<file path="config.mk">
export PLATFORM = asap7
export DESIGN_NAME = bat_register_file_flat
export DESIGN_NICKNAME = d
export VERILOG_FILES = /design/src/rtl/bat_register_file_if.sv /design/src/rtl/bat_register_file.sv /design/src/flat_wrapper.sv
export SDC_FILE = /design/constraint.sdc
export NUM_CORES = 1
export LEC_CHECK = 0
export BUFFER_PORTS_ARGS = -buffer_cell BUFx4_ASAP7_75t_R
export CAP_MARGIN = 5
export CORE_MARGIN = 1
export CORE_UTILIZATION = 60
export CORNER = WC
export DETAILED_ROUTE_END_ITERATION = 10
export HOLD_SLACK_MARGIN = 2.0
export PLACE_DENSITY = 0.82
export SLEW_MARGIN = 20
export SYNTH_ARGS = -nofsm -noshare
export SYNTH_HDL_FRONTEND = slang
export SYNTH_SLANG_ARGS = --single-unit
</file>
<file path="constraint.sdc">
# times in ps, capacitances in fF
create_clock -name CLK -period 1000 [get_ports CLK]
set_input_delay 150 -clock CLK [delete_from_list [all_inputs] [get_ports CLK]]
set_output_delay 150 -clock CLK [all_outputs]
set_load 1 [all_outputs]
</file>
<file path="src/rtl/bat_register_file_if.sv">
// Strobe/bus/FIFO bundle between the controller (master) and the register file (slave).
// Signal names follow the controller's existing per-register strobe interface.
interface bat_register_file_if #(
    parameter int WIDTH      = 8,
    parameter int FIFO_DEPTH = 4
);
    localparam int LW = $clog2(FIFO_DEPTH) + 1;

    logic [7:0]       REGS_INC;
    logic [7:0]       REGS_RW;
    logic [7:0]       REGS_EN;
    logic [WIDTH-1:0] BUS_IN;
    logic [WIDTH-1:0] BUS_OUT;
    logic             BUS_DRIVE;
    logic             BUS_ERR;
    logic [WIDTH-1:0] A_OUT;
    logic [WIDTH-1:0] B_OUT;
    logic [WIDTH-1:0] OUT_DATA;
    logic             OUT_VALID;
    logic             OUT_READY;
    logic [LW-1:0]    OUT_LEVEL;
    logic             OUT_OVF;

    modport master (
        output REGS_INC, REGS_RW, REGS_EN, BUS_IN, OUT_READY,
        input  BUS_OUT, BUS_DRIVE, BUS_ERR, A_OUT, B_OUT,
        input  OUT_DATA, OUT_VALID, OUT_LEVEL, OUT_OVF
    );

    modport slave (
        input  REGS_INC, REGS_RW, REGS_EN, BUS_IN, OUT_READY,
        output BUS_OUT, BUS_DRIVE, BUS_ERR, A_OUT, B_OUT,
        output OUT_DATA, OUT_VALID, OUT_LEVEL, OUT_OVF
    );
endinterface

</file>
<file path="src/rtl/bat_register_file.sv">
// Eight general registers answering per-register INC/RW/EN strobes on a shared bus;
// every update of register OUT_IDX is queued in a small FIFO for an external consumer.
module bat_register_file #(
    parameter int WIDTH      = 8,
    parameter int FIFO_DEPTH = 4,
    parameter int OUT_IDX    = 7
) (
    input logic                 CLK,
    input logic                 RST,
    bat_register_file_if.slave  rf_if
);
    localparam int AW = $clog2(FIFO_DEPTH);
    localparam int LW = AW + 1;

    logic [WIDTH-1:0] regs_q [8];
    logic [WIDTH-1:0] regs_d [8];
    logic [WIDTH-1:0] mem_q  [FIFO_DEPTH];
    logic [LW-1:0]    wr_ptr_q, wr_ptr_d;
    logic [LW-1:0]    rd_ptr_q, rd_ptr_d;
    logic             ovf_q, ovf_d;

    logic [7:0]       load_s;
    logic [7:0]       drive_s;
    logic [WIDTH-1:0] bus_out_s;
    logic             bus_err_s;
    logic             push_s;
    logic [WIDTH-1:0] push_data_s;
    logic [LW-1:0]    level_s;
    logic             empty_s;
    logic             full_s;
    logic             pop_s;
    logic             wr_en_s;

    assign load_s  = rf_if.REGS_EN & ~rf_if.REGS_RW;
    assign drive_s = rf_if.REGS_EN &  rf_if.REGS_RW;

    // Register next state: a load takes priority over an increment on the same register.
    always_comb begin
        for (int i = 0; i < 8; i++) begin
            if (load_s[i]) begin
                regs_d[i] = rf_if.BUS_IN;
            end else if (rf_if.REGS_INC[i]) begin
                regs_d[i] = regs_q[i] + {{(WIDTH-1){1'b0}}, 1'b1};
            end else begin
                regs_d[i] = regs_q[i];
            end
        end
    end

    // Bus read-out: scan from the top so the lowest-index driver ends up on the bus.
    always_comb begin
        bus_out_s = {WIDTH{1'b0}};
        for (int i = 7; i >= 0; i--) begin
            bus_out_s = drive_s[i] ? regs_q[i] : bus_out_s;
        end
        bus_err_s = ((drive_s & (drive_s - 8'd1)) != 8'd0);
    end

    assign push_s      = load_s[OUT_IDX] | rf_if.REGS_INC[OUT_IDX];
    assign push_data_s = regs_d[OUT_IDX];
    assign level_s     = wr_ptr_q - rd_ptr_q;
    assign empty_s     = (level_s == {LW{1'b0}});
    assign full_s      = (level_s == LW'(FIFO_DEPTH));
    assign pop_s       = ~empty_s & rf_if.OUT_READY;
    // A simultaneous pop frees the head slot, so a push into a full FIFO still lands.
    assign wr_en_s     = push_s & (~full_s | pop_s);

    // FIFO pointer and sticky overflow next state.
    always_comb begin
        if (wr_en_s) begin
            wr_ptr_d = wr_ptr_q + {{(LW-1){1'b0}}, 1'b1};
        end else begin
            wr_ptr_d = wr_ptr_q;
        end
        if (pop_s) begin
            rd_ptr_d = rd_ptr_q + {{(LW-1){1'b0}}, 1'b1};
        end else begin
            rd_ptr_d = rd_ptr_q;
        end
        ovf_d = ovf_q | (push_s & full_s & ~pop_s);
    end

    // Register bank, FIFO pointers and overflow flag with synchronous active-low reset.
    always_ff @(posedge CLK) begin
        if (!RST) begin
            for (int i = 0; i < 8; i++) begin
                regs_q[i] <= {WIDTH{1'b0}};
            end
            wr_ptr_q <= {LW{1'b0}};
            rd_ptr_q <= {LW{1'b0}};
            ovf_q    <= 1'b0;
        end else begin
            for (int i = 0; i < 8; i++) begin
                regs_q[i] <= regs_d[i];
            end
            wr_ptr_q <= wr_ptr_d;
            rd_ptr_q <= rd_ptr_d;
            ovf_q    <= ovf_d;
        end
    end

    // FIFO storage; contents are only observed through the pointers, so no reset needed.
    always_ff @(posedge CLK) begin
        if (RST && wr_en_s) begin
            mem_q[wr_ptr_q[AW-1:0]] <= push_data_s;
        end
    end

    assign rf_if.BUS_OUT   = bus_out_s;
    assign rf_if.BUS_DRIVE = |drive_s;
    assign rf_if.BUS_ERR   = bus_err_s;
    assign rf_if.A_OUT     = regs_q[0];
    assign rf_if.B_OUT     = regs_q[1];
    assign rf_if.OUT_DATA  = empty_s ? {WIDTH{1'b0}} : mem_q[rd_ptr_q[AW-1:0]];
    assign rf_if.OUT_VALID = ~empty_s;
    assign rf_if.OUT_LEVEL = level_s;
    assign rf_if.OUT_OVF   = ovf_q;
endmodule

</file>
<file path="src/flat_wrapper.sv">
// flat-port wrapper written by rule: the top's interface ports become plain ports
module bat_register_file_flat 
#(
    parameter int WIDTH      = 8,
    parameter int FIFO_DEPTH = 4,
    parameter int OUT_IDX    = 7
)
  (CLK, RST, rf_if_REGS_INC, rf_if_REGS_RW, rf_if_REGS_EN, rf_if_BUS_IN, rf_if_OUT_READY, rf_if_BUS_OUT, rf_if_BUS_DRIVE, rf_if_BUS_ERR, rf_if_A_OUT, rf_if_B_OUT, rf_if_OUT_DATA, rf_if_OUT_VALID, rf_if_OUT_LEVEL, rf_if_OUT_OVF);
  bat_register_file_if #(.WIDTH(WIDTH), .FIFO_DEPTH(FIFO_DEPTH)) rf_if_i ();
  input logic CLK;
  input logic RST;
  input wire logic [$bits(rf_if_i.REGS_INC)-1:0] rf_if_REGS_INC;
  input wire logic [$bits(rf_if_i.REGS_RW)-1:0] rf_if_REGS_RW;
  input wire logic [$bits(rf_if_i.REGS_EN)-1:0] rf_if_REGS_EN;
  input wire logic [$bits(rf_if_i.BUS_IN)-1:0] rf_if_BUS_IN;
  input wire logic [$bits(rf_if_i.OUT_READY)-1:0] rf_if_OUT_READY;
  output wire logic [$bits(rf_if_i.BUS_OUT)-1:0] rf_if_BUS_OUT;
  output wire logic [$bits(rf_if_i.BUS_DRIVE)-1:0] rf_if_BUS_DRIVE;
  output wire logic [$bits(rf_if_i.BUS_ERR)-1:0] rf_if_BUS_ERR;
  output wire logic [$bits(rf_if_i.A_OUT)-1:0] rf_if_A_OUT;
  output wire logic [$bits(rf_if_i.B_OUT)-1:0] rf_if_B_OUT;
  output wire logic [$bits(rf_if_i.OUT_DATA)-1:0] rf_if_OUT_DATA;
  output wire logic [$bits(rf_if_i.OUT_VALID)-1:0] rf_if_OUT_VALID;
  output wire logic [$bits(rf_if_i.OUT_LEVEL)-1:0] rf_if_OUT_LEVEL;
  output wire logic [$bits(rf_if_i.OUT_OVF)-1:0] rf_if_OUT_OVF;
  assign rf_if_i.REGS_INC = rf_if_REGS_INC;
  assign rf_if_i.REGS_RW = rf_if_REGS_RW;
  assign rf_if_i.REGS_EN = rf_if_REGS_EN;
  assign rf_if_i.BUS_IN = rf_if_BUS_IN;
  assign rf_if_i.OUT_READY = rf_if_OUT_READY;
  assign rf_if_BUS_OUT = rf_if_i.BUS_OUT;
  assign rf_if_BUS_DRIVE = rf_if_i.BUS_DRIVE;
  assign rf_if_BUS_ERR = rf_if_i.BUS_ERR;
  assign rf_if_A_OUT = rf_if_i.A_OUT;
  assign rf_if_B_OUT = rf_if_i.B_OUT;
  assign rf_if_OUT_DATA = rf_if_i.OUT_DATA;
  assign rf_if_OUT_VALID = rf_if_i.OUT_VALID;
  assign rf_if_OUT_LEVEL = rf_if_i.OUT_LEVEL;
  assign rf_if_OUT_OVF = rf_if_i.OUT_OVF;
  bat_register_file #(.WIDTH(WIDTH), .FIFO_DEPTH(FIFO_DEPTH), .OUT_IDX(OUT_IDX)) u_core (.CLK(CLK), .RST(RST), .rf_if(rf_if_i));
endmodule
</file>
**Word-level counts from Yosys, hierarchy flattened**

Memory sizes are Yosys's and may differ from the RTL's. A register that Yosys moved wholly into a read port is not among the register bits.
Index checks and enable logic that the tools add are counted.

- Register bits: 7
- RAM bits: 96
- Input port bits: 35
- Output and inout bits: 39
- Logic and storage cells: 83
- Memories: 2

- $add $sub $neg: 12
- Equal/unequal tests: 1
- Muxes and demuxes: 39
- Bitwise gates (word level): 22
- Reductions and logical operators: 4

Memories:

| name | words | bits a word | rd ports | clocked after memory_dff | wr ports | RTL line | RTL |
|---|---|---|---|---|---|---|---|
| u_core.regs_q | 8 | 8 | 8 | 0 | 8 | bat_register_file.sv:15 | `logic [WIDTH-1:0] regs_q [8];` |
| u_core.mem_q | 4 | 8 | 1 | 1 | 1 | bat_register_file.sv:17 | `logic [WIDTH-1:0] mem_q [FIFO_DEPTH];` |

Operators with widths:

| operator | number |
|---|---|
| $mux W8 | 33 |
| $add A8 B1 Y8 const B | 8 |
| $and A8 B8 Y8 | 3 |
| $or A1 B1 Y1 | 11 |
| $not A8 Y8 | 1 |
| $reduce_bool A8 Y1 | 1 |
| $reduce_or A8 Y1 | 1 |
| $sub A8 B1 Y8 const B | 1 |
| $add A3 B1 Y3 const B | 2 |
| $and A1 B1 Y1 | 4 |
| $mux W1 | 4 |
| $mux W2 | 2 |
| $eq A3 B3 Y1 const B | 1 |
| $logic_not A3 Y1 | 1 |
| $not A1 Y1 | 3 |
| $sub A3 B3 Y3 | 1 |
| $logic_and A1 B1 Y1 | 1 |

**Longest topological paths before layout**

Gate-level depths: netlist of the first run.

- Word-level depth: 9
- Depth in mapped cells: 10
- Gate-level depth less buffers: 8

**Worst setup path before layout of the first run**

No wires, ideal clock.

- Path kind: register -> output
- From: register u_core.wr_ptr_q[0]
- To: output port rf_if_OUT_DATA[0]
- Arrival: 426.7 ps
- Path slack: 423.3 ps
- Stages on the path, launching flop included: 8
- Buffers on the path: 1
- Cells stage by stage: DFFHQNx1 AND2x2 FAx1 XNOR2x1 XNOR2x2 NAND2x1 BUFx2 OA21x2

- Word-level cells in the longest chain between the ends: 3

Ends and longest elaborated chain:

| item | RTL line | RTL |
|---|---|---|
| start, declared | bat_register_file.sv:18 | `logic [LW-1:0] wr_ptr_q, wr_ptr_d;` |
| start signal, assigned | bat_register_file.sv:89 | `wr_ptr_q <= {LW{1'b0}};` |
| start signal, assigned | bat_register_file.sv:96 | `wr_ptr_q <= wr_ptr_d;` |
| $sub A3 B3 Y3 | bat_register_file.sv:61 | `assign level_s = wr_ptr_q - rd_ptr_q;` |
| $logic_not A3 Y1 | bat_register_file.sv:62 | `assign empty_s = (level_s == {LW{1'b0}});` |
| $mux W8 | bat_register_file.sv:114 | `assign rf_if.OUT_DATA = empty_s ? {WIDTH{1'b0}} : mem_q[rd_ptr_q[AW-1:0]];` |
| end, declared | flat_wrapper.sv:22 | `output wire logic [$bits(rf_if_i.OUT_DATA)-1:0] rf_if_OUT_DATA;` |

No other way between the ends.

**Final worst setup path of the first run**

- From: register u_core.rd_ptr_q[0]
- To: output port rf_if_OUT_DATA[3]

- Word-level cells in the longest chain between the ends: 3

Ends and longest elaborated chain:

| item | RTL line | RTL |
|---|---|---|
| start, declared | bat_register_file.sv:19 | `logic [LW-1:0] rd_ptr_q, rd_ptr_d;` |
| start signal, assigned | bat_register_file.sv:90 | `rd_ptr_q <= {LW{1'b0}};` |
| start signal, assigned | bat_register_file.sv:97 | `rd_ptr_q <= rd_ptr_d;` |
| $sub A3 B3 Y3 | bat_register_file.sv:61 |  |
| $logic_not A3 Y1 | bat_register_file.sv:62 |  |
| $mux W8 | bat_register_file.sv:114 |  |

No other way between the ends.

==> results of run 1 <==
state kept, by name (all words and copies together) (netlist names), named ones only:
name	count
u_core.wr_ptr_q	3
u_core.rf_if.OUT_OVF	1
u_core.regs_q	64
u_core.mem_q	32
u_core.rd_ptr_q	3
layout make-up:
type                       instances  area [sq um]  area share
inverter                          72          3.15      0.0308
multi-input combinational        548          56.0       0.548
clock inverter                     5         0.889     0.00869
tap                               92          2.68      0.0262
timing repair buffer              73          7.45      0.0728
clock buffer                      11          1.47      0.0144
sequential                       105          30.6       0.299
synthesized netlist by cell type, types with 8 or more instances:
library cell,instances,area [sq um]
BUFx2,54,3.94
XOR2x2,25,4.01
AND2x2,75,6.56
OAI21x1,26,3.03
OA21x2,71,7.25
DFFHQNx1,105,30.6
AND3x1,59,5.16
XNOR2x2,18,2.89
AO21x1,93,8.14
AO32x1,14,1.63
NAND2x1,41,3.59
OR3x1,26,2.27
OR2x2,13,1.14
OA22x2,8,1.17
OR4x1,19,1.94
OA211x2,29,3.38
INVx1,72,3.15
stage by stage:
stage | hold WS, ps | instance area (sq um) | instances | utilization | total power, mW
after global routing | 82.2 | 102 | 906 | 0.660 | 0.331
after detailed placement | 79.3 | 99.9 | 890 | 0.645 | 0.266
final | 78.8 | 102 | 906 | 0.660 | 0.322
after floorplan | 75.8 | 94.4 | 786 | - | 0.242
after global placement | 77.6 | 99.9 | 890 | 0.645 | 0.264
after CTS | 79.1 | 102 | 906 | 0.660 | 0.322
power by group:
part / total, mW / switching [mW] / internal, mW
clock network: 0.0598 / 0.0351 / 0.0247
registers: 0.145 / 0.0148 / 0.130
logic: 0.117 / 0.0455 / 0.0705
worst paths after layout:
kind	to	slack (ps)	cells after the start
worst max-delay path	rf_if_OUT_DATA[3]	249	8
worst min-delay path	u_core.mem_q[2][0]	79	1
worst max register to register	u_core.mem_q[2][7]	374	8
worst min register to register	u_core.mem_q[2][0]	79	1
cells by family (layout without fill, tap and decap cells):
logic type / Yosys count / in the layout / synth area share
and+or+nand+nor: 250 / 250 / 0.238
buffers and inverters: 133 / 161 / 0.0827
adders and majority gates: 3 / 3 / 0.00494
DFF: 105 / 105 / 0.324
xor gates and xnor gates: 45 / 45 / 0.0767
AOI/OAI and AO/OA: 250 / 250 / 0.273
metal layers:
metal,wire length (um),up-vias,share of wire,GRT usage
M7,0,-,0,0
M6,0,0,0,0
M5,73,0,0.037,0.0313
M4,205,74,0.10,0.0332
M3,999,460,0.50,0.238
M2,702,3763,0.35,0.250
M1,-,2738,-,-
==> metrics.md, run 1 <==
| Metric | Value |
|---|---|
| Critical hold path startpoint | `u_core.mem_q[2][0]` |
| Timing-limited maximum frequency | `around 1.3 GHz` |
| Total negative slack for setup checks | `0 ps` |
| Post-DRT Antenna Nets | `0` |
| Share of synthesized area occupied by flip-flops and latches | `0.324` |
| Full die area | `between 200 and 250 sq um` |
| Warning count from the yosys run | `1` |
| Height of the die | `14.5 um` |
| Startpoint kind of the worst setup timing path | `flop` |
| Number of setup buffers added after CTS | `0` |
| Synthesized instance count | `between 700 and 800` |
| Half-perimeter wire length after detailed placement | `between 1000 and 1500 um` |
| DP Worst Slack | `around 360 ps` |
| CTS Buffer Depth | `2` |
| Power Dens Cells | `3140 mW/mm^2` |
| Total via count after detailed routing | `roughly 7000` |
| Reg2reg start | `u_core.rd_ptr_q[0]` |
| Required time worst endpoint | `approximately 850 ps` |
| Proportion of synthesized flip-flops having asynchronous set or reset | `0` |
| Average footprint of a synthesized cell | `0.120 sq um` |
| Crit. Startpoint | `u_core.rd_ptr_q[0]` |
| Maximum number of pins on one net before global-route repair | `70` |
| Number of port buffers | `73` |
| Number of gates given a new drive strength after cts | `0` |
| Synth unique cells | `30` |
| Total of endpoints with negative setup slack in the final report | `0` |
| Initial DRC Count | `between 200 and 250` |
| Number of iterations in the first detailed-routing pass | `4` |
| Setup repair after global routing missed its margin | `no` |
| Time the final worst path needs with I/O delays and setup | `between 700 and 800 ps` |
| Maximum VDD drop | `between 1000 and 1500 uV` |
| Hold Path Class | `flop to flop` |
| Routed vias/inst | `roughly 7.8` |
| Std-Cell Core Area | `about 150 sq um` |
| Worst-Margin Slew | `~220 ps` |
| Period utilization | `0.751` |
| Clk root buf | `BUFx4` |
| Most frequent cells in the layout | `DFFHQNx1 (104), AO21x1 (93), BUFx4 (82), AND2x2 (75), INVx1 (72)` |
| Share of post-route cells with drive strength above 1 | `0.407` |
| Combined buffer and inverter count along the critical path | `2` |
| CP Max Fanout | `13` |
| Global Route Usage Sum | `0.114` |
| Number of buffers added to fix hold violations after cts | `0` |
| Number of buffers created by CTS | `9` |
| Final hold violations | `0` |
| Number of fill cells in the layout | `just under 800` |
| Die span in x | `roughly 15 um` |
| Combined area of all synthesized cells | `around 94 sq um` |
| Post-route DRC violation count | `0` |
| Category of the worst setup path capture point | `output pin` |
| Wire length of the first global-routing pass | `a little over 3000 um` |
| Most common cell after layout, fill and taps aside | `DFFHQNx1` |
| Count of maximum capacitance violations | `0` |
| CP arrival | `about 600 ps` |
| Total congestion overflow after global routing | `0` |
| Via count of the first global-routing pass | `about 6400` |
| Worst path setup slack after routing | `approximately 250 ps` |
| Total wirelength of the detailed-routed design | `1980 um` |
| Master of the slowest instance on the critical path | `DFFHQNx1` |
| Critical path start-end classification | `flop to output pin` |
| Synthesized Nets | `between 800 and 900` |
| Max H-tree Level | `3` |
| CP peak stage delay | `between 90 and 100 ps` |
| Average wire per cell in the routed design | `approximately 2.2 um` |
| Clock-pin slew on the worst setup and hold paths | `47 ps` |
| Number of placement rows | `46` |
| Worst setup skew after layout | `9.95 ps` |
| Initial standard-cell utilization of the core | `0.610` |
| Main synth FF type | `DFFHQNx1` |
| Status | `completed` |
| Net count of the finished layout | `about 850` |
| Count of state elements after synthesis | `about 110` |
| Inserted Diodes | `0` |
| Number of top-level pins | `74` |
| Cell-by-cell trace of the critical path | `INVx1 > AND2x2 > FAx1 > XNOR2x1 > XNOR2x2 > NAND2x1 > OA21x2 > BUFx4` |
| Slew Limit Fails | `0` |
| Weighted congestion reported at the end of routability-driven placement | `between 0.5 and 0.6` |
| Worst skew pair latency | `between 100 and 150 ps` |
| Worst relative slew slack | `0.323` |
| Standby leakage power | `1270 nW` |
| Synth-to-Final Area Change | `8.31%` |
| TritonCTS clock tree | `done` |
| Dominant delay contributor by cell family on the critical path | `simple AND/OR/NAND/NOR gates` |
| Clock sinks | `around 110` |
No activity file was read; power rests on OpenSTA's default activity.
==> run 2: changes to the inputs <==
Settings changed: CORE_UTILIZATION 60 to 54, PLACE_DENSITY 0.82 to 0.79.
Clock period 1000 ps to 675 ps, I/O delays scaled along.
==> run 2 against run 1 <==
Critical path depth decreased by 1. Non-clock buffer count rose by 3. Routed wire length is 0.81% lower. Worst hold slack worse by 28 ps. Clock-buffer cell count unchanged. Highest routed layer unchanged.
==> metrics.md, run 2 (synthesized netlist as in run 1, its figures left out) <==
| Metric | Value |
|---|---|
| Status | `completed` |
| Via count of the first global-routing pass | `6425 (+0.74%)` |
| Post-DRT Antenna Nets | `0 (unchanged)` |
| Total negative slack for setup checks | `0 ps (unchanged)` |
| Number of buffers created by CTS | `9 (unchanged)` |
| Number of placement rows | `48 (+4.3%)` |
| Number of top-level pins | `74 (unchanged)` |
| Register-to-register setup slack | `72 ps (-303 ps)` |
| Worst Hold Margin | `50.9 ps (-27.9 ps)` |
| Worst setup skew after layout | `8.02 ps (-1.93 ps)` |
| Inserted Diodes | `0 (unchanged)` |
| Largest register by flop count | `u_core.regs_q` |
| Hold Path Class | `input port to flop` |
| Std-Cell Core Area | `171 sq um (+10%)` |
| Critical path start-end classification | `flop to output pin` |
| CP arrival | `543 ps (-57 ps)` |
| Worst-Margin Slew | `216 ps (-1.06 ps)` |
| Maximum number of pins on one net before global-route repair | `70 (unchanged)` |
| Total via count after detailed routing | `7026 (-0.13%)` |
| Net count of the finished layout | `849 (+0.47%)` |
| Worst skew pair latency | `101 ps (about the same)` |
| Number of iterations in the first detailed-routing pass | `4 (unchanged)` |
| Clk root buf | `BUFx4` |
| Category of the worst setup path capture point | `output pin` |
| Max H-tree Level | `3 (unchanged)` |
| Global Route Usage Sum | `0.103 (-0.0115)` |
| Clock-pin slew on the worst setup and hold paths | `49 ps (+2 ps)` |
| Initial standard-cell utilization of the core | `0.553 (-0.0565)` |
| Half-perimeter wire length after detailed placement | `1450 um (-2.5%)` |
| Count of maximum capacitance violations | `0 (unchanged)` |
| Full die area | `232 sq um (+9.6%)` |
| Post-route DRC violation count | `0 (unchanged)` |
| Total of endpoints with negative setup slack in the final report | `0 (unchanged)` |
| Weighted congestion reported at the end of routability-driven placement | `0.611 (+4.6%)` |
| Total congestion overflow after global routing | `0 (unchanged)` |
| Most common cell after layout, fill and taps aside | `DFFHQNx1` |
| Average wire per cell in the routed design | `2.15 um (-1.7%)` |
| Number of port buffers | `73 (unchanged)` |
| Clock sinks | `105 (unchanged)` |
| Timing-limited maximum frequency | `1.55 GHz` |
| Final hold violations | `0 (unchanged)` |
| Share of post-route cells with drive strength above 1 | `0.411 (+0.00412)` |
| Initial DRC Count | `196 (-9.7%)` |
| Standby leakage power | `1270 nW (about the same)` |
| Startpoint kind of the worst setup timing path | `flop` |
| Routed vias/inst | `7.69 (-1.0%)` |
| TritonCTS clock tree | `done` |
| Required time worst endpoint | `574 ps (-276 ps)` |
| Wire length of the first global-routing pass | `3080 um (-0.93%)` |
| Power Dens Cells | `4640 mW/mm^2 (+48%)` |
| CP Max Fanout | `6 (-7)` |
| Total wirelength of the detailed-routed design | `1970 um (-0.81%)` |
| Setup repair after global routing missed its margin | `no` |
| Most frequent cells in the layout | `DFFHQNx1 (104), AO21x1 (93), BUFx4 (82), AND2x2 (75), INVx1 (72)` |
| Die span in x | `15.2 um (+4.7%)` |
| Time the final worst path needs with I/O delays and setup | `~640 ps` |
| Worst relative slew slack | `0.326 (+0.00331)` |
| Synth-to-Final Area Change | `8.49%` |
| CTS Buffer Depth | `2 (unchanged)` |
| Slew Limit Fails | `0 (unchanged)` |
| Height of the die | `15.2 um (+4.7%)` |
| Maximum VDD drop | `1600 uV (+24%)` |
| Flip-flop count of the largest register, all copies and words added | `64 (unchanged)` |
| Period utilization | `0.955` |
## run 2: metal layers
metal / track usage / routed length, um / vias up
M2: 0.238 / 713 / 3704
M7: 0 / 0 / -
M3: 0.209 / 966 / 513
M5: 0.0313 / 70 / 0
M4: 0.0203 / 215 / 62
M6: 0 / 0 / 0
M1: - / - / 2747
## run 2: final timing paths
| kind | start | to | cells past startpoint |
|---|---|---|---|
| setup / recovery | u_core.wr_ptr_q[0] | rf_if_OUT_DATA[2] | 7 |
| hold / removal | rf_if_OUT_READY | flop | 3 |
| setup reg to reg | u_core.wr_ptr_q[0] | u_core.mem_q[2][5] | 8 |
| hold reg to reg | u_core.mem_q[3][0] | u_core.mem_q[3][0] | 1 |
## run 2: worst max-delay path, cell delays in order (launching register included)
cell and delay (ps):
DFFHQNx1 116, AND2x2 53, FAx1 41, XNOR2x1 46, XNOR2x2 77, NAND2x2 37
OA21x2 38, BUFx4 33
## run 2: cell type report
class / instances / area, sq um
inverters: 72 / 3.15
well taps: 96 / 2.80
clock buffers: 11 / 1.24
repair buffers: 76 / 7.67
flip-flops and latches: 105 / 30.6
clock inverters: 5 / 0.758
multi-input cells: 549 / 56.2
fillers: 911 / 68.3
## run 2: what timing repair did
| item | CTS | global route |
|---|---|---|
| hold buffers | 0 | 0 |
| setup endpoints to repair | 9 | 8 |
| resized for setup | 1 | 1 |
| cloned | 0 | 1 |
| setup buffers | 0 | 2 |
| pin swaps | 0 | 1 |
## run 2: stage by stage
step / area, sq um / total power [mW] / std cells / setup WS, ps / util
2_1_floorplan: 94.4 / 0.358 / 786 / 147 / -
3_3_place_gp: 100 / 0.391 / 895 / 101 / 0.586
3_5_place_dp: 100 / 0.394 / 895 / 90.7 / 0.586
4_1_cts: 102 / 0.472 / 911 / 12.1 / 0.598
5_1_grt: 102 / 0.490 / 914 / 6.57 / 0.600
6_report: 102 / 0.475 / 914 / 30.4 / 0.600
## run 2: power by group
| group | switching [mW] | internal [mW] |
|---|---|---|
| Sequential | 0.0222 | 0.192 |
| Combinational | 0.0704 | 0.106 |
| Clock | 0.0525 | 0.0303 |
==> run 3: changes to the inputs <==
Settings changed: PLACE_DENSITY 0.79 to unset, PLACE_DENSITY_LB_ADDON set to 0.05.
==> run 3 against run 2 <==
Worst hold slack improved by 5.9 ps. Fmax is 0.64% lower. Clock skew shrank 0.52 ps. Die area did not move.
==> metrics.md, run 3 (synthesized netlist as in run 1, its figures left out) <==
| Metric | Value |
|---|---|
| Period utilization | `0.961 (+0.00610)` |
| Full die area | `232 sq um (unchanged)` |
| Initial DRC Count | `174 (-11%)` |
| Placed Instances | `895 (unchanged)` |
| Power Dens Cells | `4580 mW/mm^2 (-1.3%)` |
| Number of top-level pins | `74 (unchanged)` |
| Number of port buffers | `73 (unchanged)` |
| Slew Limit Fails | `0 (unchanged)` |
| Std-Cell Core Area | `171 sq um (unchanged)` |
| Wire length of the first global-routing pass | `3130 um (+1.5%)` |
| Initial standard-cell utilization of the core | `0.553 (unchanged)` |
| Number of iterations in the first detailed-routing pass | `4 (unchanged)` |
| CTS Buffer Depth | `2 (unchanged)` |
| Maximum number of pins on one net before global-route repair | `70 (unchanged)` |
| Post-route DRC violation count | `0 (unchanged)` |
| Cell depth of the worst flop-to-flop path | `9 (+1)` |
| Number of stages on the worst hold path | `3 (unchanged)` |
| Non-filler cells in the finished layout | `916 (+0.22%)` |
| Number of buffers created by CTS | `9 (unchanged)` |
| Half-perimeter wire length after detailed placement | `1470 um (+1.4%)` |
| Area of all placed cells without fillers | `102 sq um (-0.31%)` |
| Weighted congestion reported at the end of routability-driven placement | `0.573 (-6.3%)` |
| Cell-by-cell trace of the critical path | `INVx1 > AND2x2 > FAx1 > XNOR2x1 > XNOR2x2 > NAND2x2 > OA21x2 > BUFx4` |
| Via count of the first global-routing pass | `6324 (-1.6%)` |
| Maximum VDD drop | `2230 uV (+40%)` |
| Combined buffer and inverter count along the critical path | `2 (+1)` |
| Worst Hold Margin | `56.8 ps (+5.93 ps)` |
| Clock sinks | `105 (unchanged)` |
| Critical path start-end classification | `flop to output pin` |
| Hold Path Class | `input port to flop` |
| Dominant delay contributor by cell family on the critical path | `XOR/XNOR gates` |
| Global Route Usage Sum | `0.106 (+0.00325)` |
| Standby leakage power | `1260 nW (-0.24%)` |
| Routed vias/inst | `7.49 (-2.6%)` |
| Most frequent cells in the layout | `DFFHQNx1 (104), AO21x1 (93), BUFx4 (82), AND2x2 (75), INVx1 (72)` |
| Number of placement rows | `48 (unchanged)` |
| Average wire per cell in the routed design | `2.19 um (+1.8%)` |
| Total wirelength of the detailed-routed design | `2010 um (+2.0%)` |
| Clk root buf | `BUFx4` |
| CP arrival | `547 ps (+4 ps)` |
| Clock-pin slew on the worst setup and hold paths | `42 ps (-7 ps)` |
| Worst setup skew after layout | `7.50 ps (-0.520 ps)` |
| Largest register by flop count | `u_core.regs_q` |
| Total congestion overflow after global routing | `0 (unchanged)` |
| Count of maximum capacitance violations | `0 (unchanged)` |
| Worst skew pair latency | `99 ps (-3 ps)` |
| Worst relative slew slack | `0.313 (-0.0131)` |
| Die span in x | `15.2 um (unchanged)` |
| Height of the die | `15.2 um (unchanged)` |
| Depth of the critical timing path with buffers and inverters included | `8 (+1)` |
| Master of the slowest instance on the critical path | `DFFHQNx1` |
| Timing-limited maximum frequency | `1.54 GHz (-0.64%)` |
| Total of endpoints with negative setup slack in the final report | `0 (unchanged)` |
| Startpoint kind of the worst setup timing path | `flop` |
| Setup repair after global routing missed its margin | `no` |
| TritonCTS clock tree | `done` |
| Synth-to-Final Area Change | `8.15%` |
| Worst-Margin Slew | `220 ps (+4.19 ps)` |
| Post-DRT Antenna Nets | `0 (unchanged)` |
| Status | `completed` |
| Placement-stage cell area | `100 sq um (unchanged)` |
| Time the final worst path needs with I/O delays and setup | `649 ps (+4.12 ps)` |
| Most common cell after layout, fill and taps aside | `DFFHQNx1` |
| Number of buffers added to fix hold violations after cts | `0 (unchanged)` |
| CP Max Fanout | `11 (+5)` |
| Inserted Diodes | `0 (unchanged)` |
| Total negative slack for setup checks | `0 ps (unchanged)` |
| Final hold violations | `0 (unchanged)` |
| Required time worst endpoint | `574 ps (about the same)` |
| Net count of the finished layout | `851 (+0.24%)` |
| Flip-flop count of the largest register, all copies and words added | `64 (unchanged)` |
| Share of post-route cells with drive strength above 1 | `0.412 (+0.00144)` |
| Category of the worst setup path capture point | `output pin` |
| CP peak stage delay | `96 ps (-20 ps)` |
| Total via count after detailed routing | `6861 (-2.3%)` |
| Max H-tree Level | `3 (unchanged)` |
-- run 3: tightest hold or removal path, stage by stage --
cell and delay, ps:
BUFx4 36, AOI21x1 23, AOI211x1 19
-- run 3: per-layer routing --
metal	part of all wire	GRT usage	vias up	wire, um
M3	0.48	0.206	331	964
M5	0.023	0.0223	0	46
M4	0.087	0.0294	54	175
M2	0.41	0.257	3724	818
M7	0	0	-	0
M6	0	0	0	0
M1	-	-	2752	-
-- run 3: where the power goes --
part | total (mW) | switching [mW] | internal (mW)
Combinational | 0.176 | 0.0688 | 0.106
Sequential | 0.214 | 0.0216 | 0.192
Clock | 0.0771 | 0.0469 | 0.0302
-- run 3: timing repair --
item                       in CTS  in global routing
setup buffers                   0                  5
gates resized for setup         1                  0
pin swaps                       0                  1
cloned                          0                  0
setup endpoints to repair       9                  8
-- run 3: final timing paths --
kind / slack (ps) / from / to
worst max-delay path: 26 / u_core.rd_ptr_q[0] / rf_if_OUT_DATA[4]
worst min-delay path: 57 / rf_if_OUT_READY / u_core.rd_ptr_q[0]
worst max register to register: 89 / u_core.rd_ptr_q[0] / u_core.mem_q[1][1]
worst min register to register: 78 / u_core.mem_q[2][0] / u_core.mem_q[2][0]
-- run 3: area by class of cell --
| type | count | area [sq um] |
|---|---|---|
| Clock buffer | 14 | 1.46 |
| Clock inverter | 2 | 0.146 |
| Fill cell | 975 | 68.6 |
| Inverter | 72 | 3.15 |
| Multi-Input combinational cell | 548 | 56.1 |
| Sequential cell | 105 | 30.6 |
| Tap cell | 96 | 2.80 |
| Timing Repair Buffer | 79 | 7.89 |
-- run 3: through the flow --
step           setup WS [ps]   util  power [mW]
2_1_floorplan            147      -       0.358
3_3_place_gp            95.3  0.586       0.392
3_5_place_dp            84.3  0.586       0.394
4_1_cts                 8.58  0.596       0.467
5_1_grt                 5.16  0.598       0.483
6_report                26.3  0.598       0.468
